===== config.mk =====
export PLATFORM = ihp-sg13g2
export DESIGN_NAME = bka_multiword_add_seq_flat
export DESIGN_NICKNAME = d
export VERILOG_FILES = /design/src/rtl/bka_pkg.sv /design/src/rtl/bka_multiword_add_seq_if.sv /design/src/rtl/brent_kung_paralell_prefixAdder.sv /design/src/rtl/bka_multiword_add_seq.sv /design/src/flat_wrapper.sv
export SDC_FILE = /design/constraint.sdc
export NUM_CORES = 1
export LEC_CHECK = 0
export BUFFER_PORTS_ARGS = -buffer_cell sg13g2_buf_2
export CAP_MARGIN = 20
export CORE_MARGIN = 25
export CORE_UTILIZATION = 50
export CTS_BUF_LIST = sg13g2_buf_4 sg13g2_buf_8 sg13g2_buf_16
export CTS_CLUSTER_DIAMETER = 40
export DETAILED_ROUTE_END_ITERATION = 12
export PLACE_DENSITY_LB_ADDON = 0.05
export SYNTH_ARGS = -nofsm -noshare
export SYNTH_HDL_FRONTEND = slang
export SYNTH_HIERARCHICAL = 1
export SYNTH_SLANG_ARGS = --single-unit

===== constraint.sdc =====
create_clock -name clk -period 4.61 [get_ports clk]
set_input_delay 0.461 -clock clk [delete_from_list [all_inputs] [get_ports clk]]
set_output_delay 0.461 -clock clk [all_outputs]
set_load 0.01 [all_outputs]

===== src/rtl/bka_pkg.sv =====
// bka_pkg: shared types and defaults for the multiword Brent-Kung adder sequencer.
// Optional macro BKA_SUB_EN (subtract mode) is handled in the interface and top.
package bka_pkg;

  localparam int N_DEF     = 64;
  localparam int CNT_W_DEF = 8;

  typedef enum logic {
    IDLE = 1'b0,
    BUSY = 1'b1
  } seq_state_t;

endpackage


===== src/rtl/bka_multiword_add_seq_if.sv =====
// bka_multiword_add_seq_if: operand-in / sum-out valid-ready bundle.
// Macro BKA_SUB_EN adds the in_sub operand-mode signal.
interface bka_multiword_add_seq_if
  import bka_pkg::*;
#(
  parameter int N     = N_DEF,
  parameter int CNT_W = CNT_W_DEF
) ();

  logic             in_valid;
  logic             in_ready;
  logic [N-1:0]     in_a;
  logic [N-1:0]     in_b;
  logic             in_first;
  logic             in_last;
  logic             in_cin;
`ifdef BKA_SUB_EN
  logic             in_sub;
`endif
  logic             out_valid;
  logic             out_ready;
  logic [N-1:0]     out_sum;
  logic [CNT_W-1:0] out_idx;
  logic             out_last;
  logic             out_cout;

  modport master (
`ifdef BKA_SUB_EN
    output in_sub,
`endif
    output in_valid, in_a, in_b,
    output in_first, in_last, in_cin,
    input  in_ready,
    input  out_valid, out_sum, out_idx,
    input  out_last, out_cout,
    output out_ready
  );

  modport slave (
`ifdef BKA_SUB_EN
    input  in_sub,
`endif
    input  in_valid, in_a, in_b,
    input  in_first, in_last, in_cin,
    output in_ready,
    output out_valid, out_sum, out_idx,
    output out_last, out_cout,
    input  out_ready
  );

endinterface


===== src/rtl/brent_kung_paralell_prefixAdder.sv =====
// brent_kung_paralell_prefixAdder: combinational N-bit Brent-Kung adder.
// Carry-in is folded into bit 0 generate; requires N >= 2.
module brent_kung_paralell_prefixAdder #(
  parameter int N = 64
) (
  input  logic [N-1:0] a,
  input  logic [N-1:0] b,
  input  logic         cin,
  output logic [N-1:0] sum,
  output logic         cout
);

  localparam int L = (N > 1) ? $clog2(N) : 1;
  localparam int P = 1 << L;

  logic [P-1:0] p0;
  logic [P-1:0] gg;
  logic [P-1:0] pp;

  // up-sweep then down-sweep prefix tree over (g, p) pairs
  always_comb begin
    p0 = '0;
    gg = '0;
    p0[N-1:0] = a ^ b;
    gg[N-1:0] = a & b;
    gg[0] = gg[0] | (p0[0] & cin);
    pp = p0;
    for (int s = 1; s < P; s = s * 2) begin
      for (int i = 2 * s - 1; i < P; i = i + 2 * s) begin
        gg[i] = gg[i] | (pp[i] & gg[i-s]);
        pp[i] = pp[i] & pp[i-s];
      end
    end
    for (int s = P / 4; s >= 1; s = s / 2) begin
      for (int i = 3 * s - 1; i < P; i = i + 2 * s) begin
        gg[i] = gg[i] | (pp[i] & gg[i-s]);
      end
    end
    sum  = p0[N-1:0] ^ {gg[N-2:0], cin};
    cout = gg[N-1];
  end

endmodule


===== src/rtl/bka_multiword_add_seq.sv =====
// bka_multiword_add_seq: streams wide operands word by word through one adder.
// Macro BKA_SUB_EN enables A - B mode via in_sub latched on the first word.
module bka_multiword_add_seq
  import bka_pkg::*;
#(
  parameter int N     = N_DEF,
  parameter int CNT_W = CNT_W_DEF
) (
  input  logic clk,
  input  logic rst_n,
  bka_multiword_add_seq_if.slave bus,
  output logic busy,
  output logic err_seq,
  input  logic err_clr
);

  seq_state_t       state;
  seq_state_t       state_nxt;
  logic             acc;
  logic             first_eff;
  logic             seq_err;
  logic             wrap_err;
  logic             cin_eff;
  logic             carry_q;
  logic             add_cout;
  logic [N-1:0]     b_eff;
  logic [N-1:0]     add_sum;
  logic [CNT_W-1:0] cnt_q;
  logic [CNT_W-1:0] idx_cur;

  assign bus.in_ready = !bus.out_valid | bus.out_ready;
  assign acc = bus.in_valid & bus.in_ready;

  // a stray word in IDLE is handled as the start of a new operation
  assign first_eff = bus.in_first | (state == IDLE);
  assign idx_cur   = first_eff ? '0 : cnt_q;

  assign seq_err = acc & ((state == IDLE & !bus.in_first)
                        | (state == BUSY & bus.in_first));
  assign wrap_err = acc & !bus.in_last & (&idx_cur);

`ifdef BKA_SUB_EN
  logic sub_q;
  logic sub_eff;

  assign sub_eff = first_eff ? bus.in_sub : sub_q;
  assign b_eff   = sub_eff ? ~bus.in_b : bus.in_b;
  assign cin_eff = first_eff ? (bus.in_sub | bus.in_cin) : carry_q;

  // operation mode held for every word of the operation
  always_ff @(posedge clk or negedge rst_n) begin
    if (!rst_n) begin
      sub_q <= 1'b0;
    end else if (acc) begin
      sub_q <= sub_eff;
    end
  end
`else
  assign b_eff   = bus.in_b;
  assign cin_eff = first_eff ? bus.in_cin : carry_q;
`endif

  brent_kung_paralell_prefixAdder #(.N(N)) u_add (
    .a    (bus.in_a),
    .b    (b_eff),
    .cin  (cin_eff),
    .sum  (add_sum),
    .cout (add_cout)
  );

  // FSM state register
  always_ff @(posedge clk or negedge rst_n) begin
    if (!rst_n) begin
      state <= IDLE;
    end else begin
      state <= state_nxt;
    end
  end

  // FSM next state: any accepted word opens or closes by in_last
  always_comb begin
    state_nxt = state;
    if (acc) begin
      state_nxt = bus.in_last ? IDLE : BUSY;
    end
  end

  // FSM outputs
  always_comb begin
    busy = (state == BUSY);
  end

  // carry chain and word index between words
  always_ff @(posedge clk or negedge rst_n) begin
    if (!rst_n) begin
      carry_q <= 1'b0;
      cnt_q   <= '0;
    end else if (acc) begin
      carry_q <= add_cout;
      cnt_q   <= idx_cur + CNT_W'(1);
    end
  end

  // single output register; holds while the consumer stalls
  always_ff @(posedge clk or negedge rst_n) begin
    if (!rst_n) begin
      bus.out_valid <= 1'b0;
      bus.out_sum   <= '0;
      bus.out_idx   <= '0;
      bus.out_last  <= 1'b0;
      bus.out_cout  <= 1'b0;
    end else if (acc) begin
      bus.out_valid <= 1'b1;
      bus.out_sum   <= add_sum;
      bus.out_idx   <= idx_cur;
      bus.out_last  <= bus.in_last;
      bus.out_cout  <= bus.in_last & add_cout;
    end else if (bus.out_ready) begin
      bus.out_valid <= 1'b0;
    end
  end

  // sticky error flag; a new error beats a clear
  always_ff @(posedge clk or negedge rst_n) begin
    if (!rst_n) begin
      err_seq <= 1'b0;
    end else if (seq_err | wrap_err) begin
      err_seq <= 1'b1;
    end else if (err_clr) begin
      err_seq <= 1'b0;
    end
  end

endmodule


===== src/flat_wrapper.sv =====
// flat-port wrapper written by rule: the top's interface ports become plain ports
module bka_multiword_add_seq_flat import bka_pkg::*;
#(
  parameter int N     = N_DEF,
  parameter int CNT_W = CNT_W_DEF
)
  (clk, rst_n, busy, err_seq, err_clr, bus_in_valid, bus_in_a, bus_in_b, bus_in_first, bus_in_last, bus_in_cin, bus_in_ready, bus_out_valid, bus_out_sum, bus_out_idx, bus_out_last, bus_out_cout, bus_out_ready);
  bka_multiword_add_seq_if #(.N(N), .CNT_W(CNT_W)) bus_i ();
  input  logic clk;
  input  logic rst_n;
  output logic busy;
  output logic err_seq;
  input  logic err_clr;
  input wire logic [$bits(bus_i.in_valid)-1:0] bus_in_valid;
  input wire logic [$bits(bus_i.in_a)-1:0] bus_in_a;
  input wire logic [$bits(bus_i.in_b)-1:0] bus_in_b;
  input wire logic [$bits(bus_i.in_first)-1:0] bus_in_first;
  input wire logic [$bits(bus_i.in_last)-1:0] bus_in_last;
  input wire logic [$bits(bus_i.in_cin)-1:0] bus_in_cin;
  output wire logic [$bits(bus_i.in_ready)-1:0] bus_in_ready;
  output wire logic [$bits(bus_i.out_valid)-1:0] bus_out_valid;
  output wire logic [$bits(bus_i.out_sum)-1:0] bus_out_sum;
  output wire logic [$bits(bus_i.out_idx)-1:0] bus_out_idx;
  output wire logic [$bits(bus_i.out_last)-1:0] bus_out_last;
  output wire logic [$bits(bus_i.out_cout)-1:0] bus_out_cout;
  input wire logic [$bits(bus_i.out_ready)-1:0] bus_out_ready;
  assign bus_i.in_valid = bus_in_valid;
  assign bus_i.in_a = bus_in_a;
  assign bus_i.in_b = bus_in_b;
  assign bus_i.in_first = bus_in_first;
  assign bus_i.in_last = bus_in_last;
  assign bus_i.in_cin = bus_in_cin;
  assign bus_in_ready = bus_i.in_ready;
  assign bus_out_valid = bus_i.out_valid;
  assign bus_out_sum = bus_i.out_sum;
  assign bus_out_idx = bus_i.out_idx;
  assign bus_out_last = bus_i.out_last;
  assign bus_out_cout = bus_i.out_cout;
  assign bus_i.out_ready = bus_out_ready;
  bka_multiword_add_seq #(.N(N), .CNT_W(CNT_W)) u_core (.clk(clk), .rst_n(rst_n), .bus(bus_i), .busy(busy), .err_seq(err_seq), .err_clr(err_clr));
endmodule

; After elaboration in Yosys (flattened, before gate mapping)
; Index checks and enable logic that the tools add are counted.
[classes]
n_bitwise = 314
add_sub_neg = 1
reduce_logical = 6
muxes = 7
[op_table]
columns = operator, n
row1 = bitwise AND 1 bit, 185
row2 = XOR 64 bit, 2
row3 = OR 1 bit, 125
row4 = bitwise AND 64 bit, 1
row5 = adder 8 x 1 -> 8 bit (second input constant), 1
row6 = 2-to-1 mux 8 bit, 1
row7 = AND reduction 8 bit, 1
row8 = 2-to-1 mux 1 bit, 6
row9 = nonzero test 2 bit, 2
row10 = zero test 1 bit, 3
row11 = inverter 1 bit, 1
[word_totals]
reg_bits = 86
out_inout_bits = 78
input_bits = 136
elab_cells = 337

; Logic depth before layout (Yosys ltp)
; Gate-level depths: netlist of the first run.
[depth]
word_depth = 26
ltp_mapped = 24
depth_no_buf = 21

; Cells and area by module
; The synthesis of the first run kept the hierarchy.
[modules_own_cells]
columns = mod, cells_each, seq_area_each_um2, instances, area_each_um2
row1 = bka_multiword_add_seq, 236, 4213.0, 1, 6243.3
row2 = brent_kung_paralell_prefixAdder, 549, 0.0, 1, 5669.6

; Least setup slack after synthesis of the first run
; No wires, ideal clock.
[synth_path]
path_type = input to register
from = input port bus_in_first
to = register u_core/bus.out_sum[63] (netlist name)
arrival_time_ps = 3087
setup_ps = 119
n_path_buf = 3
stages = 23
slack_ps = 1405
required_ps = 4491
path_cell_list = nor2b_1 > buf_2 > mux2_1 > a21oi_1 > or3_1 > a221oi_1 > buf_4 > a221oi_1 > a221oi_1 > or3_1 > buf_4 > a221oi_1 > o21ai_1 > and3_2 > nor4_2 > o21ai_1 > a22oi_1 > nor3_1 > nor3_2 > a21oi_2 > nand3b_1 > a221oi_1 > mux2_1
[synth_between]
elab_chain_len = 25
[synth_lines]
columns = element, line_no
row1 = start: declaration, flat_wrapper.sv:17  ; input wire logic [$bits(bus_i.in_first)-1:0] bus_in_first;
row2 = OR 1 bit, bka_multiword_add_seq.sv:35  ; assign first_eff = bus.in_first | (state == IDLE);
row3 = 2-to-1 mux 1 bit, bka_multiword_add_seq.sv:60  ; assign cin_eff = first_eff ? bus.in_cin : carry_q;
row4 = named net u_core.cin_eff, bka_multiword_add_seq.sv:23  ; logic cin_eff;
row5 = bitwise AND 1 bit, brent_kung_paralell_prefixAdder.sv:26  ; gg[0] = gg[0] | (p0[0] & cin);
row6 = OR 1 bit, brent_kung_paralell_prefixAdder.sv:26
row7 = bitwise AND 1 bit, brent_kung_paralell_prefixAdder.sv:30  ; gg[i] = gg[i] | (pp[i] & gg[i-s]);
row8 = OR 1 bit, brent_kung_paralell_prefixAdder.sv:30
row9 = bitwise AND 1 bit, brent_kung_paralell_prefixAdder.sv:30
row10 = [... 11 more ...], n/a
row11 = bitwise AND 1 bit, brent_kung_paralell_prefixAdder.sv:36  ; gg[i] = gg[i] | (pp[i] & gg[i-s]);
row12 = OR 1 bit, brent_kung_paralell_prefixAdder.sv:36
row13 = bitwise AND 1 bit, brent_kung_paralell_prefixAdder.sv:36
row14 = OR 1 bit, brent_kung_paralell_prefixAdder.sv:36
row15 = bitwise AND 1 bit, brent_kung_paralell_prefixAdder.sv:36
row16 = OR 1 bit, brent_kung_paralell_prefixAdder.sv:36
row17 = XOR 64 bit, brent_kung_paralell_prefixAdder.sv:39  ; sum = p0[N-1:0] ^ {gg[N-2:0], cin};
row18 = named net u_core.add_sum[63], bka_multiword_add_seq.sv:27  ; logic [N-1:0] add_sum;
; The timed path passes the listed nets, and every way through them passes these cells.
; A chain may end at the register's enable or synchronous reset.

; Final worst setup path of the first run
[layout_path]
from = register u_core.state, in the netlist u_core/busy
to = register u_core/bus.out_cout (netlist name)
[layout_between]
elab_chain_len = 18
[layout_lines]
columns = element, line_no
row1 = start: declaration, bka_multiword_add_seq.sv:17  ; seq_state_t state;
row2 = start signal: assignment, bka_multiword_add_seq.sv:76  ; state <= state_nxt;
row3 = inverter 1 bit, bka_multiword_add_seq.sv:35
row4 = OR 1 bit, bka_multiword_add_seq.sv:35
row5 = 2-to-1 mux 1 bit, bka_multiword_add_seq.sv:60
row6 = named net u_core.cin_eff, bka_multiword_add_seq.sv:23
row7 = bitwise AND 1 bit, brent_kung_paralell_prefixAdder.sv:26
row8 = OR 1 bit, brent_kung_paralell_prefixAdder.sv:26
row9 = bitwise AND 1 bit, brent_kung_paralell_prefixAdder.sv:30
row10 = OR 1 bit, brent_kung_paralell_prefixAdder.sv:30
row11 = [... 4 more ...], n/a
row12 = bitwise AND 1 bit, brent_kung_paralell_prefixAdder.sv:30
row13 = OR 1 bit, brent_kung_paralell_prefixAdder.sv:30
row14 = bitwise AND 1 bit, brent_kung_paralell_prefixAdder.sv:30
row15 = OR 1 bit, brent_kung_paralell_prefixAdder.sv:30
row16 = bitwise AND 1 bit, brent_kung_paralell_prefixAdder.sv:30
row17 = OR 1 bit, brent_kung_paralell_prefixAdder.sv:30
row18 = named net u_core.add_cout, bka_multiword_add_seq.sv:25  ; logic add_cout;
row19 = bitwise AND 1 bit, bka_multiword_add_seq.sv:117  ; bus.out_cout <= bus.in_last & add_cout;
; The timed path passes the listed nets, and every way through them passes these cells.

==> results of run 1 <==
[synth_stat cells (all sizes together) (8+ instances only)]
library cell,count,area (um2)
nor2,60,435
a21oi,48,441
mux2,69,1250
a22oi,13,141
or2,12,109
o21ai,74,671
xnor2,100,1450
nand2b,17,160
a221oi,10,145
nor3,24,225
nor2b,8,72.6
nor4,10,120
and3,11,140
inv,34,185
nand2,58,421
buf,41,417
dfrbpq,86,4210
xor2,28,406
nand3,22,200
and2,15,136
a21o,30,381
[registers in the layout, indices dropped and copies added, names as in the netlist]
name and cells:
u_core/busy 1, u_core/bus.out_idx 8, u_core/err_seq 1, u_core/bus.out_sum 64
u_core/bus.out_last 1, u_core/cnt_q 8, u_core/bus.out_cout 1, u_core/bus.out_valid 1
u_core/carry_q 1
[worst min-delay path, cell delays in order (launching register included)]
cell and delay, ns:
dfrbpq_1 0.18, nand2_1 0.04, o21ai_1 0.04
[how the worst max path moves through the flow]
stage                                    endpoint  depth (start not counted)
3_3_place_gp      u_core/bus.out_cout$_DFFE_PN0P_                         22
5_1_grt           u_core/bus.out_cout$_DFFE_PN0P_                         21
3_5_place_dp      u_core/bus.out_cout$_DFFE_PN0P_                         22
2_1_floorplan  u_core/bus.out_sum[63]$_DFFE_PN0P_                         23
4_1_cts           u_core/bus.out_cout$_DFFE_PN0P_                         21
6_report          u_core/bus.out_cout$_DFFE_PN0P_                         21
[layout make-up]
class	instances	share of cell area, %
Clock buffer	17	5.19
Clock inverter	10	0.377
Inverter	34	1.28
Multi-Input combinational cell	624	49.1
Sequential cell	86	29.2
Timing Repair Buffer	242	14.8
[metrics by stage]
| step | area, um2 | hold WS (ns) |
|---|---|---|
| after floorplan | 11900 | 0.276 |
| after CTS | 14400 | 0.284 |
| final | 14400 | 0.282 |
| after detailed placement | 13600 | 0.277 |
| after global placement | 13600 | 0.272 |
| after global routing | 14400 | 0.300 |
[routing by layer]
layer   global-route usage (%)  vias to the layer above  wire length, um
Metal1                       -                     3204                -
Metal2                    23.1                     2816            15800
Metal3                    13.6                      149            12000
Metal4                   0.210                        0              766
Metal5                       0                        -                0
[logic make-up after synthesis]
family,Yosys count
AO/OA/AOI/OAI,175
XOR/XNOR,128
buffers and inverters,75
flip-flops,86
multiplexers,69
AND/OR/NAND/NOR,252
[where the power goes]
group          internal [mW]  switching (mW)
combinational          0.326           0.307
sequential              1.25          0.0701
clock                  0.526           0.250
total                   2.10           0.628
==> results.cfg, run 1 <==
[power_and_ir_drop]
power_mw = 2.73
cellLeakagePower_nw = 648
peakVddDrop_uv = 1910
powerDensity_mw_per_mm2 = 189

[clocking]
clock-root-buffer = buf_8
clkLatencyLatePin_ns = 0.30
cts-buffers-inserted = 17
htree_levels = 4
clkSinkCount = 86
cts-resized-gates = 0
cts_tree = done
clk_pin_slew_ns = 0.03
clockBufferDepth = 2
cts_setup_buffers = 0
postCtsHoldBufs = 0

[grt]
grt_pass1_vias = 6132
antenna_found_initial = 0
grt_max_degree = 17
overflow = 0
grt_pass1_wl_um = 42500
track_usage_pct = 8.96

[logic_synthesis]
synthCells = 785
synth-seq-area-share_pct = 35.4
ys.flop_type = dfrbpq_1
synth_xor_area_share_pct = 15.6
synth_compound_area_share_pct = 14.9
syn_nets = 921
yosysWarnings = 5
synth_comb_area_leader = simple AND/OR/NAND/NOR gates
muxShareOfSynthArea_pct = 10.5
syn_area_mm2 = 0.0119
postSynthAreaPerCell_um2 = 15.2
ys_ff_latch = 86
yosys.area_share.simple_pct = 18.5
synth_cell_types = 34

[timing]
rsz0062_at_grt = no
drv_fanout = 1
slew_violations = 0
setup_ws_ns = 1.04
max_freq_mhz = 280
fin_crit_ns = 3.57
setup_tns_ns = 0
worst_slew_pin_slew_ns = 0.451
setup_viol = 0
skew_ns = 0.00665
relSlewSlack_pct = 82.0
final.period_utilization_pct = 77.5
hold_viol_final = 0

[setup_path]
r2r-end = u_core/bus.out_cout$_DFFE_PN0P_
crit_fanout = 8
arrival_ns = 3.74
r2r_slack_ns = 1.04
reg2reg_depth = 21
timing.rr.start = u_core/busy$_DFFE_PN0P_
critPathLaunch = u_core/busy$_DFFE_PN0P_
crit_path_end_kind = flip-flop
worstPathRequired_ns = 4.78
cp_cell_sequence = nor2b_1, mux2_1, a21oi_1, or3_1, a221oi_1, a221oi_1, a221oi_1, or3_1, a221oi_1, o21ai_1, and3_2, nor4_2, o21ai_1, a22oi_1, nor3_1, nor3_2, o21ai_1, and3_1, a21o_1, nand3_1, o21ai_1
path_delay_family = compound AO/OA/AOI/OAI gates
critPathKind = reg -> reg
worstSetupStartpointType = flip-flop
slowest_stage = a221oi_1
cp_num_buf_inv = 0
cp_slowest_stage_delay_ns = 0.40

[floorplanning]
start_util_pct = 51.3
die_w_um = 204
rows = 40
die_h_um = 204
core_area_mm2 = 0.0232
boundaryPins = 214
die_area_mm2 = 0.0418
tap_cells = 0

[finish]
area_delta_synth_final_pct = 21.2
diodes = 0
final_cells = 1013
fin_nets = 1141
utilization_pct = 62.2
multiInputGateArea_mm2 = 0.00710
final_common_cell = buf_2
drive_gt1_share_pct = 23.2
mostFrequentLayoutCells = 213 x buf_2, 100 x xnor2_1, 86 x dfrbpq_1
fillers = 1206
regArea_mm2 = 0.00421

[drt]
drtPass1Iterations = 5
post-route-drc-count = 0
route.vias.total = 6169
post_drt_wl_per_cell_um = 28.2
via_per_inst = 6.09
drt_wl_total_um = 28600
ant_nets = 0
drtIter0Drc = 411

[hold_path]
hold_end = u_core/bus.out_idx[1]$_DFFE_PN0P_
hp-class = reg -> reg
min_path_cells = 2
min_from = u_core/bus.out_idx[1]$_DFFE_PN0P_

[run_status]
violations = fanout limit
outcome = finished with violations

[placement]
gp_congestion = 0.591
post-place-ws_ns = 0.737
portBuffers = 213
dpl.hpwl_um = 24100
place_inst = 986

[flow_run]
cap_violations = 0
Note: power is estimated with default switching activity, not from simulation.
==> run 2: changes to the inputs <==
- CORE_UTILIZATION: 50 -> 49
- clock period: 4.61 -> 3.1 ns (I/O delays scaled with it)
==> run 2 against run 1 <==
  * The flow finishes with violations (fanout limit, setup timing)
  * Global-route usage barely moved
  * Total power rose by 50%
  * Wire length rose by 1.3%
  * Setup slack got worse by 1.1 ns
  * Clock power rose by 49%
  * Utilization rose by 1.2 points
  * Sequential cell count did not move
  * Critical path type unchanged
  * Critical endpoint is now u_core/bus.out_sum[62]$_DFFE_PN0P_
  * Highest routed layer is now Metal5
==> results.cfg, run 2 (synthesized netlist as in run 1, its figures left out) <==
[placement]
dpl.hpwl_um = 24000
post-place-ws_ns = -0.182
place_inst = 1008
portBuffers = 213
gp_congestion = 0.576

[setup_path]
worstPathRequired_ns = 3.30
crit_path_end_kind = flip-flop
reg2reg_depth = 23
arrival_ns = 3.32
critPathKind = reg -> reg
cp_slowest_stage_delay_ns = 0.21
cp_cell_sequence = nor2b_2, mux2_2, a21oi_2, or3_1, a221oi_1, buf_2, a221oi_1, a221oi_1, or3_1, a221oi_1, o21ai_1, buf_1, and3_1, nor4_2, o21ai_1, a22oi_1, nor3_1, nor3_2, buf_2, o21ai_1, o21ai_1, xnor2_1, mux2_1
crit_fanout = 3
worstSetupStartpointType = flip-flop
slowest_stage = mux2_2

[hold_path]
hp-class = in -> reg
min_path_cells = 2

[drt]
drtPass1Iterations = 5
wl_metal4_um = 988
dr_wl_metal3_um = 12600
post_drt_wl_per_cell_um = 27.3
drt_wl_total_um = 28900
ant_nets = 0
drtIter0Drc = 430
post-route-drc-count = 0
route.vias.total = 6382
metal2Wirelength_um = 15400
via_per_inst = 6.02

[finish]
drive_gt1_share_pct = 23.6
mostFrequentLayoutCells = 217 x buf_2, 100 x xnor2_1, 86 x dfrbpq_1
final_common_cell = buf_2
final_cells = 1061
fin_nets = 1189
area_delta_synth_final_pct = 24.7
largest_reg_flops = 64
reg_top3 = u_core/bus.out_sum x64, u_core/bus.out_idx x8, u_core/cnt_q x8
diodes = 0
largest_register = u_core/bus.out_sum

[timing]
relSlewSlack_pct = 89.4
max_freq_mhz = 320
drv_fanout = 1
setup_ws_ns = -0.0260
rsz0062_at_grt = yes
slew_violations = 0
hold_viol_final = 0
setup_viol = 2
final.period_utilization_pct = 101
skew_ns = 0.0242
worst_slew_pin_slew_ns = 0.265
fin_crit_ns = 3.13

[power_and_ir_drop]
powerDensity_mw_per_mm2 = 275
cellLeakagePower_nw = 639
peakVddDrop_uv = 1950
power_mw = 4.09

[flow_run]
cap_violations = 0

[run_status]
violations = fanout limit, setup timing
outcome = finished with violations

[floorplanning]
tap_cells = 0
start_util_pct = 50.8
die_w_um = 206
boundaryPins = 214
rows = 40
die_area_mm2 = 0.0424
core_area_mm2 = 0.0234
die_h_um = 206

[grt]
grt_pass1_wl_um = 42700
overflow = 0
antenna_found_initial = 0
track_usage_pct = 8.95
grt_max_degree = 17
grt_pass1_vias = 6240

[clocking]
clkSinkCount = 86
cts_tree = done
clkLatencyLatePin_ns = 0.31
postCtsHoldBufs = 0
clk_pin_slew_ns = 0.03
clockBufferDepth = 2
cts-buffers-inserted = 17
htree_levels = 4
clock-root-buffer = buf_8
[run 2: area by class of cell]
cell class,count,area [um2]
Clock buffer,17,749
Clock inverter,10,54.4
Fill cell,1206,8580
Inverter,34,185
Multi-Input combinational cell,624,7140
Sequential cell,86,4210
Timing Repair Buffer,290,2510
[run 2: power by group]
group          switching (mW)  internal, mW  total (mW)
registers               0.101          1.85        1.95
clock network           0.374         0.783        1.16
logic                   0.471         0.512       0.983
total                   0.945          3.15        4.09
[run 2: what timing repair did]
item	4_1_cts	5_1_grt
pin swaps	4	18
endpoints found under the setup margin	3	14
gates resized for setup	2	13
endpoints found under the hold margin	0	0
setup buffers	15	17
cloned	0	0
[run 2: worst paths after layout]
check / from / endpoint / slack, ns
worst max register to register: u_core/busy$_DFFE_PN0P_ / u_core/bus.out_sum[62]$_DFFE_PN0P_ / -0.03
min in group asynchronous: rst_n / u_core/bus.out_sum[10]$_DFFE_PN0P_ / 0.28
worst min-delay path: bus_in_last / u_core/busy$_DFFE_PN0P_ / 0.18
max in group asynchronous: rst_n / u_core/bus.out_sum[62]$_DFFE_PN0P_ / 2.05
worst min register to register: u_core/bus.out_idx[4]$_DFFE_PN0P_ / u_core/bus.out_idx[4]$_DFFE_PN0P_ / 0.28
worst max-delay path: u_core/busy$_DFFE_PN0P_ / u_core/bus.out_sum[62]$_DFFE_PN0P_ / -0.03
[run 2: stage by stage]
step	setup TNS, ns	hold WS [ns]	instance area, um2	utilization [%]
6_report	-0.0411	0.180	14900	63.4
5_1_grt	-1.86	0.113	14900	63.4
4_1_cts	0	0.157	14700	62.8
3_5_place_dp	-0.783	0.278	13800	58.9
3_3_place_gp	-0.122	0.275	13800	58.9
2_1_floorplan	0	0.276	11900	-
[run 2: per-layer routing]
layer / global-route usage [%] / part of all wire [%]
Metal2: 22.4 / 53
Metal3: 14.0 / 43
Metal4: 0.397 / 3.4
Metal5: 0 / 0.010
[run 2: worst max-delay path, delay by kind of cell, from the launching register on]
| kind | cells | cell delay (ns) |
|---|---|---|
| flip-flops | 1 | 0.18 |
| XOR/XNOR | 1 | 0.12 |
| AO/OA/AOI/OAI | 10 | 1.15 |
| buffers and inverters | 3 | 0.34 |
| multiplexers | 2 | 0.31 |
| AND/OR/NAND/NOR | 7 | 0.89 |
==> run 3: changes to the inputs <==
- CORE_UTILIZATION: 49 -> 50
- CTS_BUF_LIST: sg13g2_buf_4 sg13g2_buf_8 sg13g2_buf_16 -> sg13g2_buf_4 sg13g2_buf_8
==> run 3 against run 2 <==
  * The flow finishes with violations (fanout limit)
  * Critical path depth down 2
  * Sequential cell count unchanged
  * Utilization down 0.81 points
  * Combinational power is essentially flat
  * Die area decreased by 1.5%
  * Cell count down 0.19%
  * Non-clock buffer count decreased by 2
  * Setup slack improved by 0.027 ns
  * Critical path type unchanged
  * Critical endpoint is now u_core/bus.out_sum[63]$_DFFE_PN0P_
==> results.cfg, run 3 (synthesized netlist as in run 1, its figures left out) <==
[timing]
setup_viol = 0
slew_violations = 0
worst_slew_pin_slew_ns = 0.331
relSlewSlack_pct = 86.8
rsz0062_at_grt = yes
fin_crit_ns = 3.10
hold_viol_final = 0
max_freq_mhz = 323
drv_fanout = 1
whs_ns = 0.263
final.period_utilization_pct = 100
skew_ns = 0.00538

[placement]
dpl_cell_area_mm2 = 0.0138
place_inst = 1006
dpl.hpwl_um = 24200
gp_congestion = 0.593
portBuffers = 213

[flow_run]
cap_violations = 0

[floorplanning]
tap_cells = 0
rows = 40
boundaryPins = 214
die_h_um = 204
start_util_pct = 51.3
die_w_um = 204
die_area_mm2 = 0.0418
core_area_mm2 = 0.0232

[setup_path]
worstPathRequired_ns = 3.21
cp_num_buf_inv = 1
reg2reg_depth = 21
crit_top_cell = a221oi_1
critPathKind = reg -> reg
cp_cell_sequence = nor2b_2, mux2_2, a21oi_2, or3_1, a221oi_1, buf_1, a22oi_1, a21oi_1, or3_1, a221oi_1, o21ai_1, and3_2, nor4_2, o21ai_1, a22oi_1, nor3_2, nor3_2, a21oi_2, nand3b_1, a221oi_1, mux2_1
worstSetupStartpointType = flip-flop
path_depth = 21
crit_fanout = 6
arrival_ns = 3.21
path_delay_family = compound AO/OA/AOI/OAI gates
cp_slowest_stage_delay_ns = 0.21
crit_path_end_kind = flip-flop
slowest_stage = mux2_2

[clocking]
htree_levels = 4
postCtsHoldBufs = 0
clkSinkCount = 86
clockBufferDepth = 2
cts-buffers-inserted = 17
cts_tree = done
clkLatencyLatePin_ns = 0.23
clk_pin_slew_ns = 0.03
clock-root-buffer = buf_8

[finish]
reg_top3 = u_core/bus.out_sum x64, u_core/bus.out_idx x8, u_core/cnt_q x8
area_delta_synth_final_pct = 22.0
drive_gt1_share_pct = 24.3
final_common_cell = buf_2
fin_nets = 1187
mostFrequentLayoutCells = 217 x buf_2, 100 x xnor2_1, 86 x dfrbpq_1
largest_reg_flops = 64
utilization_pct = 62.6
largest_register = u_core/bus.out_sum
final_cells = 1059
stdcell_area_mm2 = 0.0145
diodes = 0

[drt]
drt_wl_total_um = 29000
route.vias.total = 6315
post_drt_wl_per_cell_um = 27.4
via_per_inst = 5.96
ant_nets = 0
post-route-drc-count = 0
drtPass1Iterations = 5
drtIter0Drc = 391

[power_and_ir_drop]
powerDensity_mw_per_mm2 = 252
peakVddDrop_uv = 4530
cellLeakagePower_nw = 626

[grt]
antenna_found_initial = 0
grt_max_degree = 17
track_usage_pct = 8.94
grt_pass1_wl_um = 42700
grt_pass1_vias = 6146
overflow = 0

[run_status]
violations = fanout limit
outcome = finished with violations

[hold_path]
hp-class = in -> reg
min_path_cells = 2
-- run 3: path summary, 6_finish.rpt --
kind	from	end	slack, ns
setup / recovery	u_core/busy$_DFFE_PN0P_	u_core/bus.out_sum[63]$_DFFE_PN0P_	0.001
hold / removal	bus_in_last	u_core/busy$_DFFE_PN0P_	0.26
setup reg to reg	u_core/busy$_DFFE_PN0P_	u_core/bus.out_sum[63]$_DFFE_PN0P_	0.001
hold reg to reg	u_core/bus.out_idx[4]$_DFFE_PN0P_	u_core/bus.out_idx[4]$_DFFE_PN0P_	0.28
max in group asynchronous	rst_n	u_core/bus.out_sum[32]$_DFFE_PN0P_	2.00
min in group asynchronous	rst_n	u_core/bus.out_sum[5]$_DFFE_PN0P_	0.37
-- run 3: metal layers --
layer,wire (um),track usage (%),up-vias
Metal1,-,-,3299
Metal2,16000,23.2,2856
Metal3,12100,13.4,160
Metal4,931,0.189,0
Metal5,0,0,-
-- run 3: where the power goes --
group / total, mW / internal [mW] / switching, mW
registers: 1.95 / 1.85 / 0.103
logic: 0.985 / 0.511 / 0.473
clock network: 0.718 / 0.409 / 0.308
total: 3.66 / 2.77 / 0.884
-- run 3: stage by stage --
stage               worst slack [ns]  power (mW)   TNS, ns
finish                       0.00109        3.66         0
global route                  -0.299        3.83     -1.88
CTS                         -0.00685        3.67  -0.00685
detailed placement            -0.199        2.94     -1.03
global placement             -0.0856        2.91    -0.356
floorplan                     0.0456        2.48         0
-- run 3: cell type report --
cell class                 instances  area [um2]
clock inverter                    10        54.4
clock buffer                      17         401
fill                            1267        8690
multi-input combinational        624        7170
timing repair buffer             288        2510
inverter                          34         185
sequential                        86        4210
-- run 3: what timing repair did --
item / in CTS / in global routing
endpoints found under the setup margin: 6 / 15
resized for setup: 4 / 18
hold endpoints to repair: 0 / 0
pin swaps: 15 / 26
setup buffers: 19 / 10
-- run 3: worst register-to-register path: stages, from the launching register on --
cell      delay [ns]
dfrbpq_1        0.18
nor2b_2         0.12
mux2_2          0.21
a21oi_2         0.07
or3_1           0.10
a221oi_1        0.13
buf_1           0.11
a22oi_1         0.09
a21oi_1         0.09
or3_1           0.18
a221oi_1        0.18
o21ai_1         0.14
and3_2          0.12
nor4_2          0.19
o21ai_1         0.12
a22oi_1         0.17
nor3_2          0.07
nor3_2          0.19
a21oi_2         0.07
nand3b_1        0.15
a221oi_1        0.18
mux2_1          0.12
